**config.mk**
```make
export PLATFORM = asap7
export DESIGN_NAME = noc_responder_q
export DESIGN_NICKNAME = d
export VERILOG_FILES = /design/src/rtl/noc_responder_q.sv
export SDC_FILE = /design/constraint.sdc
export NUM_CORES = 1
export LEC_CHECK = 0
export ABC_AREA = 1
export BUFFER_PORTS_ARGS = -buffer_cell BUFx3_ASAP7_75t_R
export CORE_ASPECT_RATIO = 0.7
export CORE_UTILIZATION = 55
export CORNER = TC
export DETAILED_ROUTE_END_ITERATION = 7
export PLACE_DENSITY = 0.88
export SLEW_MARGIN = 0
export SYNTH_ARGS = -nofsm -noshare
export SYNTH_HDL_FRONTEND = slang
export SYNTH_SLANG_ARGS = --single-unit
```
**constraint.sdc**
```tcl
# times in ps, capacitances in fF
create_clock -name clk -period 370 [get_ports clk]
set_clock_uncertainty 20 [all_clocks]
set_input_delay 18.5 -clock clk [delete_from_list [all_inputs] [get_ports clk]]
set_output_delay 18.5 -clock clk [all_outputs]
set_load 1 [all_outputs]
```
**src/rtl/noc_responder_q.sv**
```systemverilog
// Queued read responder: buffers read requests, reads the local register file
// and emits one response packet per request under responder-NoC back-pressure.
module noc_responder_q #(
  parameter int DATA_W = 16,
  parameter int REG_W  = 6,
  parameter int DEST_W = 2,
  parameter int ID_W   = 2,
  parameter int DEPTH  = 4,
  parameter int CNT_W  = 8
) (
  input  logic                                  clk,
  input  logic                                  reset,
  input  logic [ID_W-1:0]                       my_id,
  input  logic [REG_W+DEST_W:0]                 req_pkt,
  output logic                                  req_ready,
  output logic                                  rd_en,
  output logic [REG_W-1:0]                      rd_addr,
  input  logic [DATA_W-1:0]                     rd_data,
  input  logic                                  full,
  input  logic                                  almost_full,
  output logic [DATA_W+REG_W+ID_W+DEST_W:0]     dataOut,
  output logic                                  write,
  output logic                                  busy,
  output logic [CNT_W-1:0]                      drop_cnt
);

  localparam int AW     = $clog2(DEPTH);
  localparam int ENT_W  = REG_W + DEST_W;
  localparam int RESP_W = DATA_W + REG_W + ID_W + DEST_W + 1;

  typedef enum logic [1:0] {IDLE, WAIT, SEND} state_t;

  state_t                 state_q, state_d;
  logic [AW:0]            wr_ptr_q, wr_ptr_d, rd_ptr_q, rd_ptr_d;
  logic [ENT_W-1:0]       mem_q [DEPTH];
  logic [ENT_W-1:0]       mem_d [DEPTH];
  logic [REG_W-1:0]       lat_reg_q, lat_reg_d;
  logic [DEST_W-1:0]      lat_dest_q, lat_dest_d;
  logic [RESP_W-1:0]      data_out_q, data_out_d;
  logic                   write_q, write_d;
  logic [CNT_W-1:0]       drop_cnt_q, drop_cnt_d;

  logic                   fifo_empty, fifo_full, push, pop, gate_open;
  logic [ENT_W-1:0]       head;

  assign fifo_empty = (wr_ptr_q == rd_ptr_q);
  assign fifo_full  = (wr_ptr_q[AW] != rd_ptr_q[AW]) &&
                      (wr_ptr_q[AW-1:0] == rd_ptr_q[AW-1:0]);
  assign head       = mem_q[rd_ptr_q[AW-1:0]];
  assign req_ready  = ~fifo_full;
  assign push       = req_pkt[0] & ~fifo_full;
  // Gate looks at the strobe currently on the wire: a live write consumes the last slot.
  assign gate_open  = ~((write_q & almost_full) | (~write_q & full));

  assign rd_addr  = head[ENT_W-1:DEST_W];
  assign dataOut  = data_out_q;
  assign write    = write_q;
  assign busy     = ~fifo_empty | (state_q != IDLE);
  assign drop_cnt = drop_cnt_q;

  always_comb begin
    mem_d      = mem_q;
    wr_ptr_d   = wr_ptr_q;
    drop_cnt_d = drop_cnt_q;
    if (push) begin
      mem_d[wr_ptr_q[AW-1:0]] = req_pkt[REG_W+DEST_W:1];
      wr_ptr_d = wr_ptr_q + 1'b1;
    end else if (req_pkt[0] && (drop_cnt_q != {CNT_W{1'b1}})) begin
      drop_cnt_d = drop_cnt_q + 1'b1;
    end
  end

  always_comb begin
    state_d    = state_q;
    pop        = 1'b0;
    rd_en      = 1'b0;
    rd_ptr_d   = rd_ptr_q;
    lat_reg_d  = lat_reg_q;
    lat_dest_d = lat_dest_q;
    data_out_d = data_out_q;
    write_d    = 1'b0;
    case (state_q)
      IDLE: begin
        if (!fifo_empty) begin
          rd_en      = 1'b1;
          pop        = 1'b1;
          lat_reg_d  = head[ENT_W-1:DEST_W];
          lat_dest_d = head[DEST_W-1:0];
          state_d    = WAIT;
        end
      end
      WAIT: begin
        data_out_d = {rd_data, lat_reg_q, my_id, lat_dest_q, 1'b1};
        if (gate_open) begin
          write_d = 1'b1;
          state_d = IDLE;
        end else begin
          state_d = SEND;
        end
      end
      SEND: begin
        if (gate_open) begin
          write_d = 1'b1;
          state_d = IDLE;
        end
      end
      default: state_d = IDLE;
    endcase
    if (pop) rd_ptr_d = rd_ptr_q + 1'b1;
  end

  always_ff @(posedge clk or posedge reset) begin
    if (reset) begin
      state_q    <= IDLE;
      wr_ptr_q   <= '0;
      rd_ptr_q   <= '0;
      for (int i = 0; i < DEPTH; i++) mem_q[i] <= '0;
      lat_reg_q  <= '0;
      lat_dest_q <= '0;
      data_out_q <= '0;
      write_q    <= 1'b0;
      drop_cnt_q <= '0;
    end else begin
      state_q    <= state_d;
      wr_ptr_q   <= wr_ptr_d;
      rd_ptr_q   <= rd_ptr_d;
      mem_q      <= mem_d;
      lat_reg_q  <= lat_reg_d;
      lat_dest_q <= lat_dest_d;
      data_out_q <= data_out_d;
      write_q    <= write_d;
      drop_cnt_q <= drop_cnt_d;
    end
  end

endmodule

```
# ---- Word-level counts from Yosys, hierarchy flattened
# Cells that the tools add are included.
dict set report op_classes {
  n_addsub 3
  order_cmp 3
  eq_ne 8
  mux 14
  bitwise 11
  reduce_logical 9
}
# operator n
set ops {}
lappend ops {{$bwmux 32} 1}
lappend ops {{$mux 8} 3}
lappend ops {{$bmux 8 s2} 1}
lappend ops {{$demux 8 s2} 1}
lappend ops {{$add 8x1->8 const B} 1}
lappend ops {{$ne 8x8->1 const B} 1}
lappend ops {{$add 3x1->3 const B} 2}
lappend ops {{$ge 3x3->1 const B} 2}
lappend ops {{$mux 2} 3}
lappend ops {{$not 2->3} 2}
lappend ops {{$pmux 2 s3} 1}
lappend ops {{$reduce_and 2->1} 3}
lappend ops {{$mux 1} 4}
lappend ops {{$ne 2x2->1 const B} 2}
lappend ops {{$not 1->1} 4}
lappend ops {{$and 1x1->1} 3}
lappend ops {{$eq 3x3->1} 1}
lappend ops {{$logic_and 1x1->1} 3}
lappend ops {{$lt 3x1->1 const B} 1}
lappend ops {{$eq 2x1->1 const B} 1}
lappend ops {{$eq 2x2->1} 1}
lappend ops {{$eq 2x2->1 const B} 1}
lappend ops {{$logic_not 2->1} 1}
lappend ops {{$or 1x1->1} 2}
lappend ops {{3 further kinds} 3}
dict set report word_totals {
  ff_bits 84
  inputBits 31
  wordCells 60
}

# ---- Longest topological paths before layout
# Gate-level depths: netlist of the first run.
dict set report depth {
  depth_word 6
  ltp_mapped 8
  mapped_depth_nobuf 7
}

# ---- Worst setup path after synthesis of the first run
# Ideal clock, no wire load.
dict set report synth_timing {
  path_type {register to register}
  from {register rd_ptr_q[0]}
  to {register mem_q[0] in the netlist's numbering}
  setup_ps 23.3
  t_arrival_ps 248.3
  setup_slack_ps 78.5
  stages_incl_launch_ff 9
  path_buffers 3
  cell_sequence {DFFASRHQNx1 > BUFx2 > XOR2x2 > NOR2x2 > AOI21x1 > BUFx6f > BUFx6f > NAND3x1 > NAND2x1}
}
dict set report synth_between {
  elab_chain_len 4
}
# element line
set synth_rtl {}
lappend synth_rtl {{start, declared} 34} ;# logic [AW:0] wr_ptr_q, wr_ptr_d, rd_ptr_q, rd_ptr_d;
lappend synth_rtl {{start signal, assigned} 126} ;# rd_ptr_q <= rd_ptr_d;
lappend synth_rtl {{$eq 2x2->1} 48} ;# (wr_ptr_q[AW-1:0] == rd_ptr_q[AW-1:0]);
lappend synth_rtl {{$logic_and 1x1->1} 47} ;# assign fifo_full = (wr_ptr_q[AW] != rd_ptr_q[AW]) &&
lappend synth_rtl {{$not 1->1} 51} ;# assign push = req_pkt[0] & ~fifo_full;
lappend synth_rtl {{$and 1x1->1} 51}
lappend synth_rtl {{end signal, assigned} 127} ;# mem_q <= mem_d;
lappend synth_rtl {{end, declared} 35} ;# logic [ENT_W-1:0] mem_q [DEPTH];
# Every way passes these cells.
# A chain may end at the register's enable or synchronous reset.

# ---- Final worst setup path of the first run
dict set report layout_timing {
  from {register rd_ptr_q[1]}
  to {output port rd_en}
}
dict set report layout_between {
  elab_chain_len 3
}
# element line
set layout_rtl {}
lappend layout_rtl {{$eq 3x3->1} 46} ;# assign fifo_empty = (wr_ptr_q == rd_ptr_q);
lappend layout_rtl {{$mux 1} 84} ;# if (!fifo_empty) begin
lappend layout_rtl {{$mux 1} 82} ;# case (state_q)
lappend layout_rtl {{end, declared} 16} ;# output logic rd_en,
# Every way passes these cells.

==> impl_metrics.toml, run 1 <==
[die]
dieArea_um2 = 171.2
start_util_pct = 57.27
coreArea_um2 = 117.4
num_rows = 33
io_pins = 76
dieHeight_um = 11.25
die_x_um = 15.21

[clocking]
clock-root-buffer = "BUFx4"
post-cts-setup-buffers = 0
htree_levels = 3
clockBufferDepth = 2
numCtsBuffers = 9
clock_sinks = 84
path_clk_slew_ps = 25
insertion_delay_ps = 65
cts_tree = "done"

[setup_path]
crit_type = "flip-flop to primary output"
r2r_end = "mem_q[15]"
crit_start = "rd_ptr_q[1]"
worstPathMaxFanout = 8
endpoint = "rd_en"
ff2ff_setup_slack_ps = 15
worstReg2RegStart = "rd_ptr_q[1]"
crit_path_start_kind = "flip-flop"
cp.required_ps = 332
crit_arrival_ps = 321
cp-end-kind = "primary output"
r2r_cells = 7

[sta]
setup_tns_ps = 0
period_needed_ps = 359.9
setup_viol = 0
fin_ws_ps = 10.06
worst_slew_pin_slew_ps = 180.9
post-route-period-util_pct = 97.28
max_slew_margin_pct = 43.47
max_freq_mhz = 2778
hold_viol_final = 0
grt_setup_unrepaired = "no"
report.final.slew_viol_count = 0

[place]
portBuffers = 75
gp_congestion = 0.5565
dp_hpwl_um = 894.1
dp.cells = 668
detailedPlace.worstSlack_ps = 47.60

[route]
vias_per_cell = 6.419
drt_wl_total_mm = 1.449
wire_per_inst_um = 1.858
vias = 5007
drt.antenna.violating_nets = 0
drcViolationCount = 0
drtIter0Drc = 146
firstDrtPassIters = 4

[flow_run]
drv_cap = 0

[synth]
synth-main-ff-cell = "DFFASRHQNx1"
synth-seq-cells = 84
netlist_area_um2 = 67.23
yosys_warnings = 1
yosysTopAreaCellShare_pct = 47.36
ys_seq_area_share_pct = 47.36
synth_area_leaders = "DFFASRHQNx1 47%, NAND2x1 9.9%, AO21x1 8.6%"
avgSynthCellArea_um2 = 0.1430
async_flop_share_pct = 100.0
yosysUniqueCellTypes = 23
netlist_instances = 470
yosys.area.top_type = "DFFASRHQNx1"

[global_routing]
gr-usage-m3_pct = 24.38
grt_max_degree = 60
grt-ovfl-total = 0
m2_usage_pct = 21.54
grt_pass1_vias = 4828
grt_most_used_layer = "M3"
track_usage_pct = 10.77
grt_first_pass_wirelength_mm = 2.330
grt_use_m4_pct = 3.113

[hold_path]
hp-class = "primary input to asynchronous set/reset pin"

[pwr]
p_leak_nw = 57.19
p_total_mw = 1.688
peakVddDrop_uv = 7498
p_per_area_mw_per_mm2 = 19490

[final_layout]
area_delta_synth_final_pct = 28.84
layout.nets = 741
final_layout_size_suffix_gt1_share_pct = 31.93
antennaDiodeCount = 0
finalNonFillerCells = 780

[outcome]
outcome = "completed"
==> registers in the layout, summed over array words and instances, names as in the netlist <==
register,count
dataOut,27
drop_cnt,8
lat_dest_q,2
lat_reg_q,6
mem_q,32
rd_ptr_q,3
state_q,2
wr_ptr_q,3
write,1
==> routing by layer <==
metal	part of all wire [%]	vias to the layer above	routed length, um
M2	30	2685	435
M5	4.6	0	66
M4	11	73	158
M1	-	1867	-
M7	0	-	0
M6	0	0	0
M3	54	382	787
==> worst max-delay path, stage by stage (launching register included) <==
cell and delay (ps):
DFFASRHQNx1 91, XNOR2x2 49, NAND2x1 27, NOR2x2 26
NOR2x2 34, BUFx3 28
==> stage by stage <==
step / util [%] / hold slack [ps] / instance area (um2)
global placement: 66.07 / 31.11 / 77.57
finish: 73.78 / 6.734 / 86.62
CTS: 73.37 / 0.04245 / 86.14
floorplan: - / 17.45 / 70.86
detailed placement: 66.07 / 32.16 / 77.57
global route: 73.78 / 6.591 / 86.62
==> layout by cell type (no fill, tap or decap), drive strengths merged <==
cell       synthesis  layout
XOR2              10      10
NAND2             77      77
NAND3             36      36
TIEHI              1      84
AO22               2       2
NOR3               2       2
AOI22              6       6
AND2               5       5
DFFASRHQN         84      84
INV               71      73
OA21               4       4
AO21              66      66
AND3              25      25
XNOR2              5       5
BUF               36     195
OAI21             11      11
AOI21              7       7
NOR2              22      22
==> cells by family after synthesis <==
family,after synthesis,share of synthesized area (%)
buf+inv,107,8.870
xor+xnor,15,3.578
simple gates,167,26.11
other cells,1,0.06506
compound gates,96,14.01
flops,84,47.36
==> how the worst min path moves through the flow <==
stage / startpoint / endpoint / slack (ps)
2_1_floorplan: rd_data[0] / dataOut[11] / 17
3_3_place_gp: reset / dataOut[14] / 31
3_5_place_dp: reset / dataOut[12] / 32
4_1_cts: req_pkt[7] / mem_q[6] / 0.04
5_1_grt: reset / mem_q[7] / 7
6_report: reset / lat_reg_q[1] / 7
==> power breakdown <==
| part | internal (mW) | switching (mW) | total, mW |
|---|---|---|---|
| combinational | 0.435 | 0.558 | 0.992 |
| sequential | 0.448 | 0.0707 | 0.519 |
| clock | 0.0889 | 0.0888 | 0.178 |
==> synthesized netlist by cell type (4+ instances only) <==
library cell	number
OAI21x1	11
AOI21x1	7
AOI22x1	6
AND3x1	25
AO21x1	66
NOR2x1	20
OA21x2	4
BUFx2	29
BUFx3	5
DFFASRHQNx1	84
NAND2x1	76
INVx1	70
XNOR2x2	5
AND2x2	5
NAND3x1	36
XOR2x2	10
==> repair_timing <==
action                                  in CTS  in global routing
gates resized for setup                      0                  2
endpoints found under the hold margin       91                 12
endpoints found under the setup margin       0                  6
hold buffers                                92                  5
==> cell type report <==
| class | instances | area (um2) |
|---|---|---|
| sequential | 84 | 31.84 |
| fill | 499 | 30.78 |
| multi-input combinational | 278 | 29.50 |
| timing repair buffer | 182 | 14.68 |
| tie | 84 | 3.674 |
| inverter | 71 | 3.135 |
| tap | 66 | 1.925 |
| clock buffer | 13 | 1.706 |
| clock inverter | 2 | 0.1604 |
Power figures use the tool's default switching activity.
==> run 2, diff against run 1 <==
- SETUP_SLACK_MARGIN: unset -> 50.0
==> run 2 against run 1 <==
  * Count of clock-buffer cells in the layout did not move
  * Final cell count rose by 2.3%
  * Total power increased by 7.2%
  * Via count increased by 5.9%
  * Register-to-register slack better by 26 ps
  * Worst hold slack worse by 1.3 ps
  * Sequential power barely moved
  * Wire length increased by 12%
  * First-iteration DRC count is 4.1% lower
  * Sequential cell count unchanged
  * Combinational power up 12%
  * Largest power group unchanged
==> impl_metrics.toml, run 2 (same netlist as run 1, synthesis figures left out) <==
[place]
dp_hpwl_um = 894.1
place_area_um2 = 77.57
gp_congestion = 0.5565
dp.cells = 668
portBuffers = 75

[setup_path]
cp_slowest_cell = "DFFASRHQNx1"
crit_path_cell_trace = "BUFx3 -> XOR2x2 -> NOR2x2 -> AOI21x1 -> BUFx3 -> NAND2x2 -> XOR2x2"
crit_path_start_kind = "flip-flop"
crit_arrival_ps = 361
ff2ff_setup_slack_ps = 41
crit_start = "rd_ptr_q[1]"
worstPathMaxFanout = 9
r2r_end = "wr_ptr_q[2]"
cp-end-kind = "flip-flop"
cp.required_ps = 402
r2r_cells = 7
worstReg2RegStart = "rd_ptr_q[1]"
cp_slowest_stage_delay_ps = 76
crit_type = "flip-flop to flip-flop"

[sta]
report.final.slew_viol_count = 0
max_freq_mhz = 3043
post-route-period-util_pct = 88.82
period_needed_ps = 328.6
setup_tns_ps = 0
hold_viol_final = 0
worst_slew_pin_slew_ps = 182.4
setup_viol = 0
grt_setup_unrepaired = "yes"
max_slew_margin_pct = 43.01

[global_routing]
grt-ovfl-total = 0
grt_pass1_vias = 4855
grt_first_pass_wirelength_mm = 2.401
grt_max_degree = 54
track_usage_pct = 11.10

[die]
die_x_um = 15.21
start_util_pct = 57.27
dieHeight_um = 11.25
io_pins = 76
dieArea_um2 = 171.2
num_rows = 33
coreArea_um2 = 117.4

[route]
wire_per_inst_um = 2.033
firstDrtPassIters = 4
drtIter0Drc = 140
dr.max_layer_used = "M5"
drt.antenna.violating_nets = 0
vias_per_cell = 6.647
wl_m4_um = 211
wl_m3_um = 874
vias = 5304
wl_m2_um = 467
drt_wl_total_mm = 1.622
drcViolationCount = 0

[pwr]
p_per_area_mw_per_mm2 = 20300
peakVddDrop_uv = 6538
p_leak_nw = 60.52
p_total_mw = 1.810

[flow_run]
drv_cap = 0

[final_layout]
finalInstanceArea_um2 = 89.17
post-route-util_pct = 75.96
final_common_cell = "BUFx3"
finalNonFillerCells = 798
multi_input_area_um2 = 29.61
fillers = 477
area_delta_synth_final_pct = 32.64
layout.nets = 759
final_cell_mix = "100 x BUFx3, 90 x BUFx2, 84 x DFFASRHQNx1, 84 x TIEHIx1, 75 x NAND2x1"
final_layout_size_suffix_gt1_share_pct = 34.15
seq_area_um2 = 31.84
antennaDiodeCount = 0
largest_reg_flops = 32
largest_register = "mem_q"

[clocking]
path_clk_slew_ps = 27
clockBufferDepth = 2
insertion_delay_ps = 65
cts_tree = "done"
clock-root-buffer = "BUFx4"
htree_levels = 3
numCtsBuffers = 9
clock_sinks = 84

[hold_path]
hp-class = "primary input to asynchronous set/reset pin"

[outcome]
outcome = "completed"
## run 2: cell types whose count changed in the layout (fill, tap and decap cells not counted), sizes merged
cell | before | now
BUF | 195 | 213
## run 2: worst max path at each step
stage                     slack (ps)     endpoint
after detailed placement          48    mem_q[15]
after global routing              42  wr_ptr_q[2]
final                             41  wr_ptr_q[2]
after floorplan                   78     mem_q[0]
after global placement            52     mem_q[9]
after CTS                         48   rd_addr[1]
## run 2: per-stage QoR
| stage | hold WS [ps] | setup slack, ps |
|---|---|---|
| after detailed placement | 32.16 | 47.60 |
| after global placement | 31.11 | 52.39 |
| after CTS | 0.06348 | 48.28 |
| final | 5.436 | 41.37 |
| after floorplan | 17.45 | 78.45 |
| after global routing | 5.783 | 42.32 |
## run 2: metal layers
metal  vias to the layer above  GRT usage [%]
M1                        1903              -
M2                        2842          23.41
M3                         467          24.58
M4                          92          3.253
M5                           0          2.727
M6                           0              0
M7                           -              0
## run 2: timing repair
item,4_1_cts,5_1_grt
endpoints found under the hold margin,91,3
setup buffers,7,13
hold buffers,89,1
resized for setup,10,17
endpoints found under the setup margin,23,49
cloned,1,4
pin swaps,2,12
## run 2: final cells by class
class | instances | share of cell area (%)
Inverter | 71 | 3.630
Clock inverter | 2 | 0.1799
Timing Repair Buffer | 200 | 19.08
Clock buffer | 13 | 1.913
Sequential cell | 84 | 35.71
Tie cell | 84 | 4.120
Multi-Input combinational cell | 278 | 33.21
Tap cell | 66 | 2.158
## run 2: worst max-delay path: cells and delay by family, from the launching register on
kind | cells | cell delay [ps]
buffers and inverters | 2 | 61
XOR/XNOR | 2 | 81
AO/OA/AOI/OAI | 1 | 33
AND/OR/NAND/NOR | 2 | 41
flip-flops | 1 | 76
## run 2: report_power, final
part	total, mW	internal, mW	leakage [nW]	switching [mW]
logic	1.11	0.508	43.7	0.605
clock network	0.181	0.0890	2.41	0.0921
registers	0.516	0.448	14.4	0.0683
total	1.81	1.04	60.5	0.766
==> run 3, diff against run 2 <==
- CORE_MARGIN: unset -> 2.5
- RECOVER_POWER: unset -> 25
==> run 3 against run 2 <==
  * Sequential power about the same
  * Register-to-register slack better by 17 ps
  * Sequential cell count unchanged
  * Via count down 3.0%
  * Final area down 1.1%
  * Total power down 3.3%
  * Critical path depth up 1
  * Worst hold slack better by 8.3 ps
  * Final cell count down 0.25%
  * Worst setup slack better by 17 ps
  * Critical path type unchanged
  * Largest power group unchanged
  * Highest routed layer unchanged
==> impl_metrics.toml, run 3 (same netlist as run 1, synthesis figures left out) <==
[outcome]
outcome = "completed"

[hold_path]
hp-class = "primary input to flip-flop"
whs_path_depth = 7
min_from = "almost_full"
holdPathEnd = "state_q[1]"

[global_routing]
grt_first_pass_wirelength_mm = 2.439
grt-ovfl-total = 0
track_usage_pct = 7.272
grt_max_degree = 60
grt_pass1_vias = 4748

[setup_path]
worstPathMaxFanout = 16
ff2ff_setup_slack_ps = 58
crit_path_start_kind = "flip-flop"
r2r_cells = 8
crit_type = "flip-flop to flip-flop"
cp.required_ps = 396
worstReg2RegStart = "rd_ptr_q[1]"
cp-end-kind = "flip-flop"
crit_arrival_ps = 338
r2r_end = "mem_q[13]"

[die]
dieArea_um2 = 259.6
die_x_um = 18.21
coreArea_um2 = 117.4
io_pins = 76
dieHeight_um = 14.25
num_rows = 33
start_util_pct = 57.27

[route]
vias_per_cell = 6.461
vias = 5143
drt_wl_total_mm = 1.615
drtIter0Drc = 126
wire_per_inst_um = 2.029
drt.antenna.violating_nets = 0
firstDrtPassIters = 6
drcViolationCount = 0

[sta]
max_slew_margin_pct = 14.48
setup_tns_ps = 0
post-route-period-util_pct = 84.22
fin_ws_ps = 58.39
max_freq_mhz = 3209
period_needed_ps = 311.6
report.final.slew_viol_count = 0
grt_setup_unrepaired = "yes"
setup_viol = 0
worst_slew_pin_slew_ps = 273.7
hold_viol_final = 0

[place]
place_area_um2 = 77.57
gp_congestion = 0.5454
portBuffers = 75
dp.cells = 668
detailedPlace.worstSlack_ps = 48.03
dp_hpwl_mm = 1.013

[clocking]
clock_sinks = 84
path_clk_slew_ps = 27
htree_levels = 3
numCtsBuffers = 9
insertion_delay_ps = 64
clock-root-buffer = "BUFx4"
cts_tree = "done"
clockBufferDepth = 2

[flow_run]
drv_cap = 0

[final_layout]
largest_reg_flops = 32
final_layout_size_suffix_gt1_share_pct = 33.84
final_common_cell = "BUFx3"
finalNonFillerCells = 796
area_delta_synth_final_pct = 31.17
largest_register = "mem_q"
layout.nets = 756
final_cell_mix = "96 x BUFx3, 95 x BUFx2, 84 x DFFASRHQNx1, 84 x TIEHIx1, 75 x NAND2x1"
antennaDiodeCount = 0
fillers = 487
finalInstanceArea_um2 = 88.18

[pwr]
peakVddDrop_uv = 6000
p_per_area_mw_per_mm2 = 19860
p_leak_nw = 58.83
[run 3: cell types whose count changed in the layout (fill, tap and decap cells not counted), sizes merged]
cell	before	now
BUF	213	209
INV	73	75
[run 3: how the worst max path moves through the flow]
stage	depth (start not counted)	startpoint	endpoint
final	8	rd_ptr_q[1]	mem_q[13]
after global routing	6	rd_ptr_q[1]	rd_addr[5]
after CTS	7	rd_ptr_q[1]	mem_q[3]
after detailed placement	6	rd_ptr_q[2]	mem_q[8]
after global placement	6	rd_ptr_q[2]	mem_q[16]
after floorplan	8	rd_ptr_q[0]	mem_q[0]
[run 3: what timing repair did]
| action | in CTS | in global routing |
|---|---|---|
| setup endpoints to repair | 19 | 44 |
| setup buffers | 7 | 13 |
| hold buffers | 89 | 1 |
| endpoints found under the hold margin | 85 | 11 |
| gates resized for setup | 12 | 8 |
| pin swaps | 2 | 12 |
| gates cloned | 1 | 1 |
[run 3: metrics by stage]
step                      power [mW]  hold slack, ps  util, %
after floorplan                1.281           17.45        -
after global placement         1.439           25.81    66.07
after detailed placement       1.460           26.61    66.07
after CTS                      1.674           1.273    73.75
after global routing           1.815           10.86    75.11
final                          1.751           13.71    75.11
[run 3: area by class of cell]
type / instances / area, um2 / share of cell area [%]
well taps: 66 / 1.925 / 2.183
clock inverters: 4 / 0.3062 / 0.3472
flip-flops and latches: 84 / 31.84 / 36.11
clock buffers: 12 / 1.137 / 1.290
multi-input cells: 278 / 29.61 / 33.58
tie cells: 84 / 3.674 / 4.167
inverters: 71 / 3.178 / 3.604
repair buffers: 197 / 16.50 / 18.72
[run 3: worst max-delay path, cell delays in order, from the launching register on]
cell and delay, ps:
DFFASRHQNx1 71, BUFx3 31, XOR2x2 31, NOR2x2 19
AOI21x1 16, BUFx6f 23, BUFx4f 33, AO21x1 31
NAND2x1 12
[run 3: metal layers]
layer,global-route usage [%],up-vias,wire (um)
M1,-,1898,-
M2,14.21,2731,477
M3,16.13,439,869
M4,2.403,75,188
M5,2.336,0,79
M6,0,0,0
M7,0,-,0
[run 3: report_power, final]
part / switching [mW] / leakage [nW] / total, mW / internal [mW]
combinational: 0.585 / 42.8 / 1.09 / 0.501
clock: 0.0902 / 1.61 / 0.147 / 0.0563
sequential: 0.0705 / 14.4 / 0.518 / 0.448
